==> config.mk <==
export PLATFORM = ihp-sg13g2
export DESIGN_NAME = hdmi_fb_scanout
export DESIGN_NICKNAME = d
export VERILOG_FILES = /design/src/rtl/hdmi_fb_scanout.sv
export SDC_FILE = /design/constraint.sdc
export NUM_CORES = 1
export LEC_CHECK = 0
export BUFFER_PORTS_ARGS = -buffer_cell sg13g2_buf_2
export CAP_MARGIN = 0
export CORE_UTILIZATION = 53
export CTS_BUF_LIST = sg13g2_buf_4
export DETAILED_ROUTE_END_ITERATION = 10
export PLACE_DENSITY = 0.76
export SLEW_MARGIN = 20
export SYNTH_ARGS = -nofsm -noshare
export SYNTH_HDL_FRONTEND = slang
export SYNTH_SLANG_ARGS = --single-unit
==> constraint.sdc <==
create_clock -name pixclk -period 3.97 [get_ports pixclk]
set_clock_uncertainty 0.2 [all_clocks]
set_input_delay 0.5955 -clock pixclk [delete_from_list [all_inputs] [get_ports pixclk]]
set_output_delay 0.5955 -clock pixclk [all_outputs]
set_load 0.03 [all_outputs]
==> src/rtl/hdmi_fb_scanout.sv <==
// hdmi_fb_scanout
//   Raster timing generator and framebuffer scanner feeding the HDMI TMDS
//   encoders. It produces 640x480@60 timing on pixclk and reads a
//   double-buffered 320x240 RGB555 framebuffer from synchronous-read BRAM.
//   Each framebuffer pixel covers a 2x2 block of screen pixels. pix_data,
//   de, hsync and vsync leave aligned, 3 cycles after the raster counter
//   position they belong to.
//
// Ports
//   pixclk      pixel clock
//   reset       asynchronous, active-high
//   bank_sel    bank requested by the capture side, sampled at frame start
//   fb_rd_en    BRAM read enable (asserted over the active region)
//   fb_addr     {bank, pixel index} to BRAM
//   fb_rdata    BRAM read data, valid one cycle after fb_addr/fb_rd_en
//   pix_data    RGB555 pixel, bit 15 forced to 0, zero during blanking
//   de          active video
//   hsync       horizontal sync, asserted level SYNC_POL
//   vsync       vertical sync, asserted level SYNC_POL
//   frame_start one-cycle pulse when the counters pass (0,0)
//   cur_bank    bank being scanned in the current frame
module hdmi_fb_scanout #(
  parameter int H_ACTIVE = 640,
  parameter int H_FRONT  = 16,
  parameter int H_SYNC   = 96,
  parameter int H_BACK   = 48,
  parameter int V_ACTIVE = 480,
  parameter int V_FRONT  = 10,
  parameter int V_SYNC   = 2,
  parameter int V_BACK   = 33,
  parameter int FB_W     = 320,
  parameter int FB_H     = 240,
  parameter int ADDR_W   = 17,
  parameter bit SYNC_POL = 1'b1
) (
  input  logic              pixclk,
  input  logic              reset,
  input  logic              bank_sel,
  output logic              fb_rd_en,
  output logic [ADDR_W:0]   fb_addr,
  input  logic [15:0]       fb_rdata,
  output logic [15:0]       pix_data,
  output logic              de,
  output logic              hsync,
  output logic              vsync,
  output logic              frame_start,
  output logic              cur_bank
);

  localparam int H_TOTAL = H_ACTIVE + H_FRONT + H_SYNC + H_BACK;
  localparam int V_TOTAL = V_ACTIVE + V_FRONT + V_SYNC + V_BACK;
  localparam int CX_W    = $clog2(H_TOTAL);
  localparam int CY_W    = $clog2(V_TOTAL);

  localparam logic [CX_W-1:0] CX_LAST    = CX_W'(H_TOTAL - 1);
  localparam logic [CX_W-1:0] CX_ACT_END = CX_W'(H_ACTIVE);
  localparam logic [CX_W-1:0] CX_HS_BEG  = CX_W'(H_ACTIVE + H_FRONT);
  localparam logic [CX_W-1:0] CX_HS_END  = CX_W'(H_ACTIVE + H_FRONT + H_SYNC);
  localparam logic [CY_W-1:0] CY_LAST    = CY_W'(V_TOTAL - 1);
  localparam logic [CY_W-1:0] CY_ACT_END = CY_W'(V_ACTIVE);
  localparam logic [CY_W-1:0] CY_VS_BEG  = CY_W'(V_ACTIVE + V_FRONT);
  localparam logic [CY_W-1:0] CY_VS_END  = CY_W'(V_ACTIVE + V_FRONT + V_SYNC);
  localparam logic [ADDR_W-1:0] LINE_STEP = ADDR_W'(FB_W);

  localparam logic SYNC_ON  = SYNC_POL;
  localparam logic SYNC_OFF = ~SYNC_POL;

  // The 2x upscale and the address width only work for this geometry.
  if (FB_W * 2 != H_ACTIVE || FB_H * 2 != V_ACTIVE ||
      (64'd1 << ADDR_W) < 64'(FB_W * FB_H)) begin : g_geometry_check
    $error("hdmi_fb_scanout: framebuffer geometry does not match raster");
  end

  logic [CX_W-1:0]   cx_p0;
  logic [CY_W-1:0]   cy_p0;
  logic [ADDR_W-1:0] col_p0;
  logic [ADDR_W-1:0] line_base_p0;
  logic              active_p0, hs_p0, vs_p0, origin_p0, bank_next;
  logic [ADDR_W-1:0] pix_index_p0;
  logic              de_p1, hs_p1, vs_p1;
  logic              de_p2, hs_p2, vs_p2;
  logic              unused_rdata_msb;

  assign unused_rdata_msb = fb_rdata[15];

  assign active_p0    = (cx_p0 < CX_ACT_END) && (cy_p0 < CY_ACT_END);
  assign hs_p0        = (cx_p0 >= CX_HS_BEG) && (cx_p0 < CX_HS_END);
  assign vs_p0        = (cy_p0 >= CY_VS_BEG) && (cy_p0 < CY_VS_END);
  assign origin_p0    = (cx_p0 == '0) && (cy_p0 == '0);
  // Pixel (0,0) must already address the bank latched for this frame.
  assign bank_next    = origin_p0 ? bank_sel : cur_bank;
  assign pix_index_p0 = line_base_p0 + col_p0;

  always_ff @(posedge pixclk or posedge reset) begin
    if (reset) begin
      cx_p0        <= '0;
      cy_p0        <= '0;
      col_p0       <= '0;
      line_base_p0 <= '0;
      fb_rd_en     <= 1'b0;
      fb_addr      <= '0;
      frame_start  <= 1'b0;
      cur_bank     <= 1'b0;
      de_p1        <= 1'b0;
      hs_p1        <= 1'b0;
      vs_p1        <= 1'b0;
      de_p2        <= 1'b0;
      hs_p2        <= 1'b0;
      vs_p2        <= 1'b0;
      pix_data     <= '0;
      de           <= 1'b0;
      hsync        <= SYNC_OFF;
      vsync        <= SYNC_OFF;
    end else begin
      // ---- stage 0: raster counters and incremental address ----
      if (cx_p0 == CX_LAST) begin
        cx_p0  <= '0;
        col_p0 <= '0;
        if (cy_p0 == CY_LAST) begin
          cy_p0        <= '0;
          line_base_p0 <= '0;
        end else begin
          cy_p0 <= cy_p0 + 1'b1;
          // Two screen lines share one framebuffer line: advance after the odd one.
          if (cy_p0[0] && (cy_p0 < CY_ACT_END))
            line_base_p0 <= line_base_p0 + LINE_STEP;
        end
      end else begin
        cx_p0 <= cx_p0 + 1'b1;
        if (active_p0 && cx_p0[0])
          col_p0 <= col_p0 + 1'b1;
      end

      // ---- stage 1: BRAM request, bank latch, frame pulse ----
      fb_rd_en    <= active_p0;
      frame_start <= origin_p0;
      cur_bank    <= bank_next;
      if (active_p0)
        fb_addr <= {bank_next, pix_index_p0};
      de_p1 <= active_p0;
      hs_p1 <= hs_p0;
      vs_p1 <= vs_p0;

      // ---- stage 2: BRAM read latency ----
      de_p2 <= de_p1;
      hs_p2 <= hs_p1;
      vs_p2 <= vs_p1;

      // ---- stage 3: aligned outputs ----
      pix_data <= de_p2 ? {1'b0, fb_rdata[14:0]} : 16'h0000;
      de       <= de_p2;
      hsync    <= hs_p2 ? SYNC_ON : SYNC_OFF;
      vsync    <= vs_p2 ? SYNC_ON : SYNC_OFF;
    end
  end

endmodule
==> results.txt, run 1 <==
The run finished, with violations left. The checks that failed: max-fanout violations. The total of flip-flops plus latches after synthesis is 92.

The root buffer cell is buf_4. The startpoint type of the worst setup path is a register. In the layout the commonest cells are dfrbpq_1 (92), buf_2 (56), nand2_1 (45). Summing over every cut layer, the via total after detailed routing is around 3,100. The share of the clock period used by the worst path after layout came out at 52.9%. During placement, the flow inserted port buffers numbering 56. The number of DRC violations after detailed routing came out at 0. The path with the worst hold slack has its endpoint at hs_p2$_DFF_PP0_. The floorplan step set the die height to between 150 and 200 um.

The number of clock buffers inserted by TritonCTS came out at 17. Headroom to the max-slew limit came out at 80.0%. The count of distinct cell types in the synthesized netlist is 31. Once detail routing completed, the nets flagged for antenna violations numbered 0.

Among all flip-flop cells after synthesis, the most frequent one is dfrbpq_1. The sequential area share after synthesis is between 50% and 60%. The starting density of the core is 55.0%.

The total number of nets in the final design came out at 533. The timing-limited maximum frequency is around 0.48 GHz. The final-report hold violation count came out at 0. The number of warning messages in the yosys log is 1. A synthesized cell averages 18.4 um2. The number of global-route vias before repair came to 3,133. The routed design could run at a clock period as short as 2.10 ns. The largest fanout on the critical path came out at 8. The die area is 24,400 um2. In this run the worst hold path is classified as register to register.

Setup repair after global routing left no endpoint under its margin. The routed wirelength normalized by instance count is roughly 23 um. The via density per instance came out at 6.08. The max-slew violation total from the final report came to 0. For the worst setup path, the data arrival time is 2.08 ns. The power density over cell area came out at 188 nW/um2.

After synthesis, the largest family of logic cells by area is simple AND/OR/NAND/NOR gates. The synthesized net count came out at 442. The well-tap cell count is 0. The area share of xor/xnor cells in the synthesized design came out at 9.88%.

The setup slack at placement came out at around 1.8 ns. The TritonCTS sink count is 92. The max-fanout violation count is 1. The first global-routing pass estimated a little under 20,000 um of wire. The antenna diode count came out at 0. At the pin with the least slew margin, the transition time is 0.502 ns. The netlist area before placement came out at 7790 um2. The final non-filler cell area came out at 8680 um2.

The TritonCTS clock tree is built. The initial detailed-routing violation count came out at 171. For the worst-skew pair, the clock arrives at the later sink with an insertion delay of approximately 0.30 ns. For this run, the total global-route usage over all layers was measured as roughly 7%. The width of the chip came out at about 160 um. The post-detailed-routing wire length came out at between 10,000 and 15,000 um. The count of maximum capacitance violations came out at 0. The synthesized netlist devotes 19.4% of its cell area to simple gates. The floorplan has 31 rows. The total grt overflow is 0. The destination of the worst register-to-register timing path is col_p0[16]$_DFFE_PP0P_. The number of placed I/O pins is between 50 and 60. The data required time of the critical path is roughly 4 ns. Routability-driven placement finished with a final weighted congestion of 0.472. After clock tree synthesis, the setup repair step added 0 buffers. The share of layout cells above drive strength 1 is 14.7%.

The register clock-pin slew on the reported worst setup and hold paths is roughly 0.05 ns. The number of detailed-routing iterations run before antenna repair came out at 4. The library cell used most frequently in the layout, excluding fill and tap cells, is dfrbpq_1. The HPWL reported at the end of detailed placement is 9210 um. By startpoint and endpoint, the worst setup path is classified as register to register. Synthesis handed over a netlist of 423 instances. The core outline area came out at 14,200 um2.

Entering global routing, the biggest net connects 17 pins. The compound-cell area share of the yosys netlist is between 7 and 8%. The deepest clock path buffer count is 2. The number of antenna violations at the first check in global routing was 0.

The number of cells on the worst hold path came out at 0. The total leakage power came out at 388 nW. Adding up every negative setup slack in the final design gives 0 ns. Counting cells, the worst reg-to-reg path comes to 9.

The setup slack of the worst register-to-register path came out at 1.87 ns. The instance area at placement is 8370 um2. The final worst setup slack is 1.87 ns. The launch instance of the worst min-delay path is hs_p1$_DFF_PP0_. Setup violations remaining at the end of the flow were counted as 0. The worst setup path is captured at a register. In the synthesized netlist, mux cells make up 1.86% of the area. The count of H-tree levels built during CTS is 4. IR analysis of the VDD net gives a maximum drop of 0.00235 V. The area added between synthesis and finish came out at 11.5%. The startpoint of the most critical register-to-register path is cx_p0[1]$_DFF_PP0_.
-- worst max-delay path by stage --
stage / start / end / depth (start not counted)
global placement: reset / pix_data[13]$_DFF_PP0_ / 6
detailed placement: reset / fb_addr[3]$_DFFE_PP0P_ / 6
floorplan: reset / col_p0[0]$_DFFE_PP0P_ / 1
global route: cx_p0[2]$_DFF_PP0_ / col_p0[16]$_DFFE_PP0P_ / 9
CTS: cx_p0[1]$_DFF_PP0_ / col_p0[16]$_DFFE_PP0P_ / 9
finish: cx_p0[1]$_DFF_PP0_ / col_p0[16]$_DFFE_PP0P_ / 9
-- cells in the mapped netlist (2+ instances only) --
master    count  area [um2]
dfrbpq_1     92        4510
nand2_1      45         327
o21ai_1      36         327
nor2_1       35         254
xnor2_1      33         479
and2_1       28         254
xor2_1       20         290
inv_1        16        87.1
a21oi_1      15         136
nor3_1       15         136
nand3_1      14         127
buf_1        10        72.6
mux2_1        8         145
nand4_1       7        76.2
nor4_1        7        76.2
nand2b_1      6        54.4
and4_1        5        72.6
buf_2         5        45.4
a21o_1        4        50.8
a221oi_1      4        58.1
a22oi_1       3        32.5
nor2b_1       3        27.2
or2_1         3        27.2
and3_1        2        25.4
-- power breakdown --
part,switching [mW],internal [mW]
clock,0.195,0.159
combinational,0.0250,0.0137
sequential,0.00137,1.24
-- cell families after synthesis --
kind of cell,after synthesis
buf+inv,32
other cells,1
simple gates,174
mux,8
compound gates,63
flops,92
xor+xnor,53
-- per-stage QoR --
stage               cells  total power, mW  hold slack (ns)  util, %
floorplan             423             1.28          -0.0164        -
global placement      492             1.29          -0.0160     59.0
detailed placement    492             1.29          -0.0158     59.0
CTS                   516             1.64          0.00255     61.3
global route          516             1.68          0.00291     61.3
finish                516             1.63          0.00536     61.3
-- worst max-delay path: stages, from the launching register on --
cell      delay [ns]
dfrbpq_1        0.24
and4_1          0.21
and2_1          0.18
and2_1          0.15
nand4_1         0.44
a21oi_2         0.17
nand3_1         0.16
nor2_1          0.10
xnor2_1         0.10
nor2_1          0.04
-- registers in the layout, summed over array words and instances, names as in the netlist --
name / count
line_base_p0: 11
de_p2: 1
cx_p0: 10
de: 1
pix_data: 15
hsync: 1
vs_p1: 1
hs_p2: 1
col_p0: 17
cur_bank: 1
frame_start: 1
vs_p2: 1
hs_p1: 1
de_p1: 1
vsync: 1
fb_addr: 18
cy_p0: 10
-- routing by layer --
layer   track usage (%)  wire (um)  up-vias  share of wire (%)
Metal5                0          0        -                  0
Metal2             18.4       6840     1391                 56
Metal1                -          -     1684                  -
Metal3             10.6       5010       63                 41
Metal4           0.0934        259        0                2.1
-- area by class of cell --
class | instances | area [um2]
fillers | 713 | 5490
flip-flops and latches | 92 | 4510
multi-input cells | 298 | 3050
repair buffers | 88 | 767
clock buffers | 17 | 247
inverters | 16 | 87.1
clock inverters | 4 | 21.8
tie cells | 1 | 7.26
-- what timing repair did --
item                                    4_1_cts  5_1_grt
endpoints found under the setup margin        0        0
hold endpoints to repair                      3        0
resized for setup                             0        0
hold buffers                                  3        0
Note: power is estimated with default switching activity, not from simulation.
==> run 2, diff against run 1 <==
ABC_AREA = 1   (was default)
clock period = 2.01 ns   (was 3.97 ns; I/O delays follow)
==> run 2 against run 1 <==
Effect of this change:
- the flow still finishes with violations (max-fanout violations)
- fmax increased by 11%
- sequential power rose by 98%
- register-to-register slack got worse by 1.7 ns
- via count is 12% higher
- final area grew 3.6%
- first-iteration DRC count increased by 56%
- core utilization is 2.5 points higher
- highest routed layer unchanged
- sequential share of layout area is 1.8 points lower
==> results.txt, run 2 <==
The global-route usage over all layers is 7.70% (+0.66 points). The setup slack of the worst register-to-register path came out at 0.13 ns (-1.75 ns). The quantity of I/O buffers inserted on ports was 56 (unchanged). The number of clock buffers inserted by TritonCTS came to 17 (unchanged). The register clock-pin slew on the reported worst setup and hold paths came out at 0.05 ns (about the same). The TritonCTS clock tree is built.

The post-detailed-route count of antenna-violating nets is 0 (unchanged). The well-tap cell count is 0 (unchanged). The number of detailed-routing iterations run before antenna repair came out at 5 (+1). The largest fanout on the critical path is 6 (-2). The count of fill cells added during filler insertion is 689 (-3.4%). The sequential area share after synthesis is 58.0% (+0.094 points). The timing-limited maximum frequency is 0.531 GHz (+11%). The wire length the detailed router placed on Metal2 came out at 6990 um (+2.2%). The run finished, with violations left. The startpoint of the most critical register-to-register path is cx_p0[0]$_DFF_PP0_. The routed length on Metal3 was 5840 um (+17%). The maximum vdd drop came out at 0.00418 V (+78%).

The number of setup violations in the final report came out at 0 (unchanged). The number of cell instances on the worst register-to-register path is 13 (+4). The via density per instance is 5.80 (-4.6%).

The number of warning messages in the yosys log is 1 (unchanged). Sorting the synthesized cells by area gives the leading types as dfrbpq_1 (58%), nand2_1 (8.8%), inv_1 (6.3%). The final core area utilization came out at 63.7% (+2.5 points).

The antenna diode count is 0 (unchanged). The worst register-to-register path ends at line_base_p0[14]$_DFFE_PP0P_. The final total negative setup slack is 0 ns (unchanged). The library cell used most frequently in the layout, excluding fill and tap cells, is nand2_1. The total grt overflow is 0 (unchanged). The placed instance count is 563 (+14%). The power density over cell area came out at 363 nW/um2 (+93%). The number of placed I/O pins came out at 59 (unchanged).

The number of DRC violations after detailed routing came out at 0 (unchanged). The non-filler instance count after layout came out at 603 (+17%). The clock group share of total power is 22.0% (+0.3 points). The initial detailed-routing violation count is 267 (+56%). The deepest clock path buffer count came out at 2 (unchanged). The switching portion of total power came to 14.2% (+0.67 points). The count of maximum capacitance violations is 0 (unchanged).

The max-slew violation total from the final report came out at 0 (unchanged). The multi-input gate area in the final layout came to 2730 um2 (-10%). The total leakage power is 372 nW (-4.3%). The power share of the sequential group was 74.9% (-1.0 points). The fraction of post-synthesis cell area in the top cell type by area came to 58.0% (+0.094 points).

The wire length on Metal4 is 411 um (+59%). The final non-filler cell area came out at 9000 um2 (+3.6%). The checks that failed: max-fanout violations. The HPWL reported at the end of detailed placement came out at 9910 um (+7.6%). The internal portion of total power came out at 2.80 mW (+98%). The worst hold margin came out at 0.00417 ns (-0.00119 ns). The data arrival time of the worst path was 1.85 ns (-0.23 ns). The core outline area came out at 14,100 um2 (-0.40%). The width of the chip came out at 156 um (about the same). The total number of vias came to 3,500 (+12%). The startpoint identified for the worst hold timing path is vs_p1$_DFF_PP0_.

The first-pass GRT wire length was 21,900 um (+11%). The number of global-route vias before repair came to 3,558 (+14%). The library cells used most frequently in the layout, excluding fill and tap cells, are nand2_1 (93), inv_1 (92), dfrbpq_1 (92). The final weighted congestion in routability-driven placement is 0.443 (-6.0%).

The die outline height was 156 um (about the same). The count of distinct cell types in the synthesized netlist is 28 (-9.7%). The post-detailed-routing wire length is 13,200 um (+9.3%). The data required time of the critical path came out at 1.97 ns (-1.98 ns). After synthesis, the most frequently instantiated cells are nand2_1 (94), dfrbpq_1 (92), inv_1 (90). The storage element area came to 4510 um2 (unchanged). The instance area at placement is 8420 um2 (+0.63%). The tree is rooted in a buf_4. The pin slew with the least headroom to its limit came out at 0.375 ns (-0.127 ns). The TritonCTS sink count is 92 (unchanged). The area added between synthesis and finish is 15.7%. The mean instance size in the synthesized netlist came out at 15.9 um2 (-13%). The synthesized net count came out at 507 (+15%). The min-delay analysis places its worst path in the category register to register. The final worst setup slack was 0.125 ns (-1.75 ns). The flip-flop count of the largest register after layout is 18 (unchanged). By instance count, the leading cell after synthesis is nand2_1. The clock insertion delay at the later pin of the skew report came out at 0.29 ns (about the same).

Setup repair after global routing could not meet its margin everywhere. The total power is 3.26 mW (+100%). The starting density of the core came out at 55.1% (+0.13 points). The setup slack at placement came to 0.0694 ns (-1.78 ns). Routed signal wires occupy layers up through Metal4. The largest registers in the layout are fb_addr x18, col_p0 x17, pix_data x15.

The type of destination of the critical path is a register. The fraction of power consumed by combinational cells came out at 3.0% (+0.6 points). The share of the clock period used by the worst path after layout came out at 93.8% (+41 points).

Counting flops per register, the top entry is fb_addr. The pin count of the biggest net entering global routing came out at 17 (unchanged). The total number of nets in the final design came out at 620 (+16%).

The die area was 24,400 um2 (-0.13%). The count of standard-cell rows is 31 (unchanged). The critical path in this run is classified as register to register.

The number of antenna violations at the first check in global routing was 0 (unchanged). The count of H-tree levels built during CTS came to 4 (unchanged). The routed wirelength normalized by instance count is 22.0 um (-6.4%). The total of flip-flops plus latches after synthesis came out at 92 (unchanged). The share of layout cells above drive strength 1 came to 15.8% (+1.0 points). The path with the worst hold slack has its endpoint at vs_p2$_DFF_PP0_. The netlist area before placement came out at 7780 um2 (-0.16%). The largest area contributor in the synthesized netlist is dfrbpq_1. The number of cells on the worst hold path is 0 (unchanged). The worst relative slew slack is 85.1% (+5.1 points). The final-report hold violation count is 0 (unchanged).

The most used flip-flop cell after synthesis is dfrbpq_1. The startpoint type of the worst setup path is a register. The net switching component of the power is 464 uW (+110%). The cell count after synthesis is 488 (+15%). The max-fanout violation count came out at 1 (unchanged).

The minimum clock period after layout is 1.88 ns (-0.215 ns).
## run 2: changes by cell type after synthesis, moves of 14 or more
cell	delta
o21ai_1	-15
and2_1	-27
inv_1	+74
a21oi_1	+17
xnor2_1	-20
xor2_1	-15
nor3_1	+14
nand2_1	+49
## run 2: logic make-up after synthesis
| family | after synthesis | synth area share (%) |
|---|---|---|
| mux | 3 | 0.700 |
| flops | 92 | 58.0 |
| simple gates | 223 | 24.5 |
| buf+inv | 96 | 6.95 |
| xor+xnor | 18 | 3.36 |
| compound gates | 55 | 6.46 |
| other cells | 1 | 0.0933 |
## run 2: worst max-delay path, cell delays in order, from the launching register on
cell      delay (ns)
dfrbpq_1        0.22
nand2_2         0.09
nor3_2          0.14
nand2_2         0.10
nor2_2          0.07
nand3_1         0.10
buf_4           0.11
nor2_2          0.11
nand2_2         0.13
nand2b_2        0.08
nand2b_2        0.07
nor4_2          0.14
nand2_1         0.12
a22oi_1         0.08
## run 2: metal layers
layer | vias up | global-route usage, %
Metal5 | - | 0
Metal4 | 0 | 0
Metal3 | 89 | 11.9
Metal2 | 1568 | 19.7
Metal1 | 1843 | -
## run 2: power by group through the flow
stage	Combinational, mW	Clock, mW	Sequential [mW]
final	0.0981	0.719	2.45
after global routing	0.106	0.802	2.44
after CTS	0.0974	0.731	2.44
after detailed placement	0.0793	0	2.48
after global placement	0.0777	0	2.48
after floorplan	0.0252	0	2.50
## run 2: area by class of cell
type,count,share of cell area (%)
inverter,90,5.49
clock inverter,4,0.242
timing repair buffer,100,11.0
sequential,92,50.1
clock buffer,17,2.74
multi-input combinational,299,30.3
tie,1,0.0807
## run 2: how the worst max path moves through the flow
stage                       start                            to  slack, ns  cells after the start
6_report       cx_p0[0]$_DFF_PP0_  line_base_p0[14]$_DFFE_PP0P_       0.13                     13
5_1_grt        cx_p0[0]$_DFF_PP0_  line_base_p0[14]$_DFFE_PP0P_      -0.05                     13
4_1_cts        cx_p0[0]$_DFF_PP0_  line_base_p0[14]$_DFFE_PP0P_       0.05                     12
3_5_place_dp   cx_p0[0]$_DFF_PP0_  line_base_p0[14]$_DFFE_PP0P_       0.07                     12
3_3_place_gp   cx_p0[0]$_DFF_PP0_  line_base_p0[14]$_DFFE_PP0P_       0.13                     12
2_1_floorplan  cx_p0[0]$_DFF_PP0_  line_base_p0[14]$_DFFE_PP0P_       0.38                     13
## run 2: repair_timing
action / CTS / global route
endpoints found under the setup margin: 0 / 11
gates resized for setup: 0 / 3
setup buffers: 0 / 2
hold buffers: 17 / 0
endpoints found under the hold margin: 17 / 0
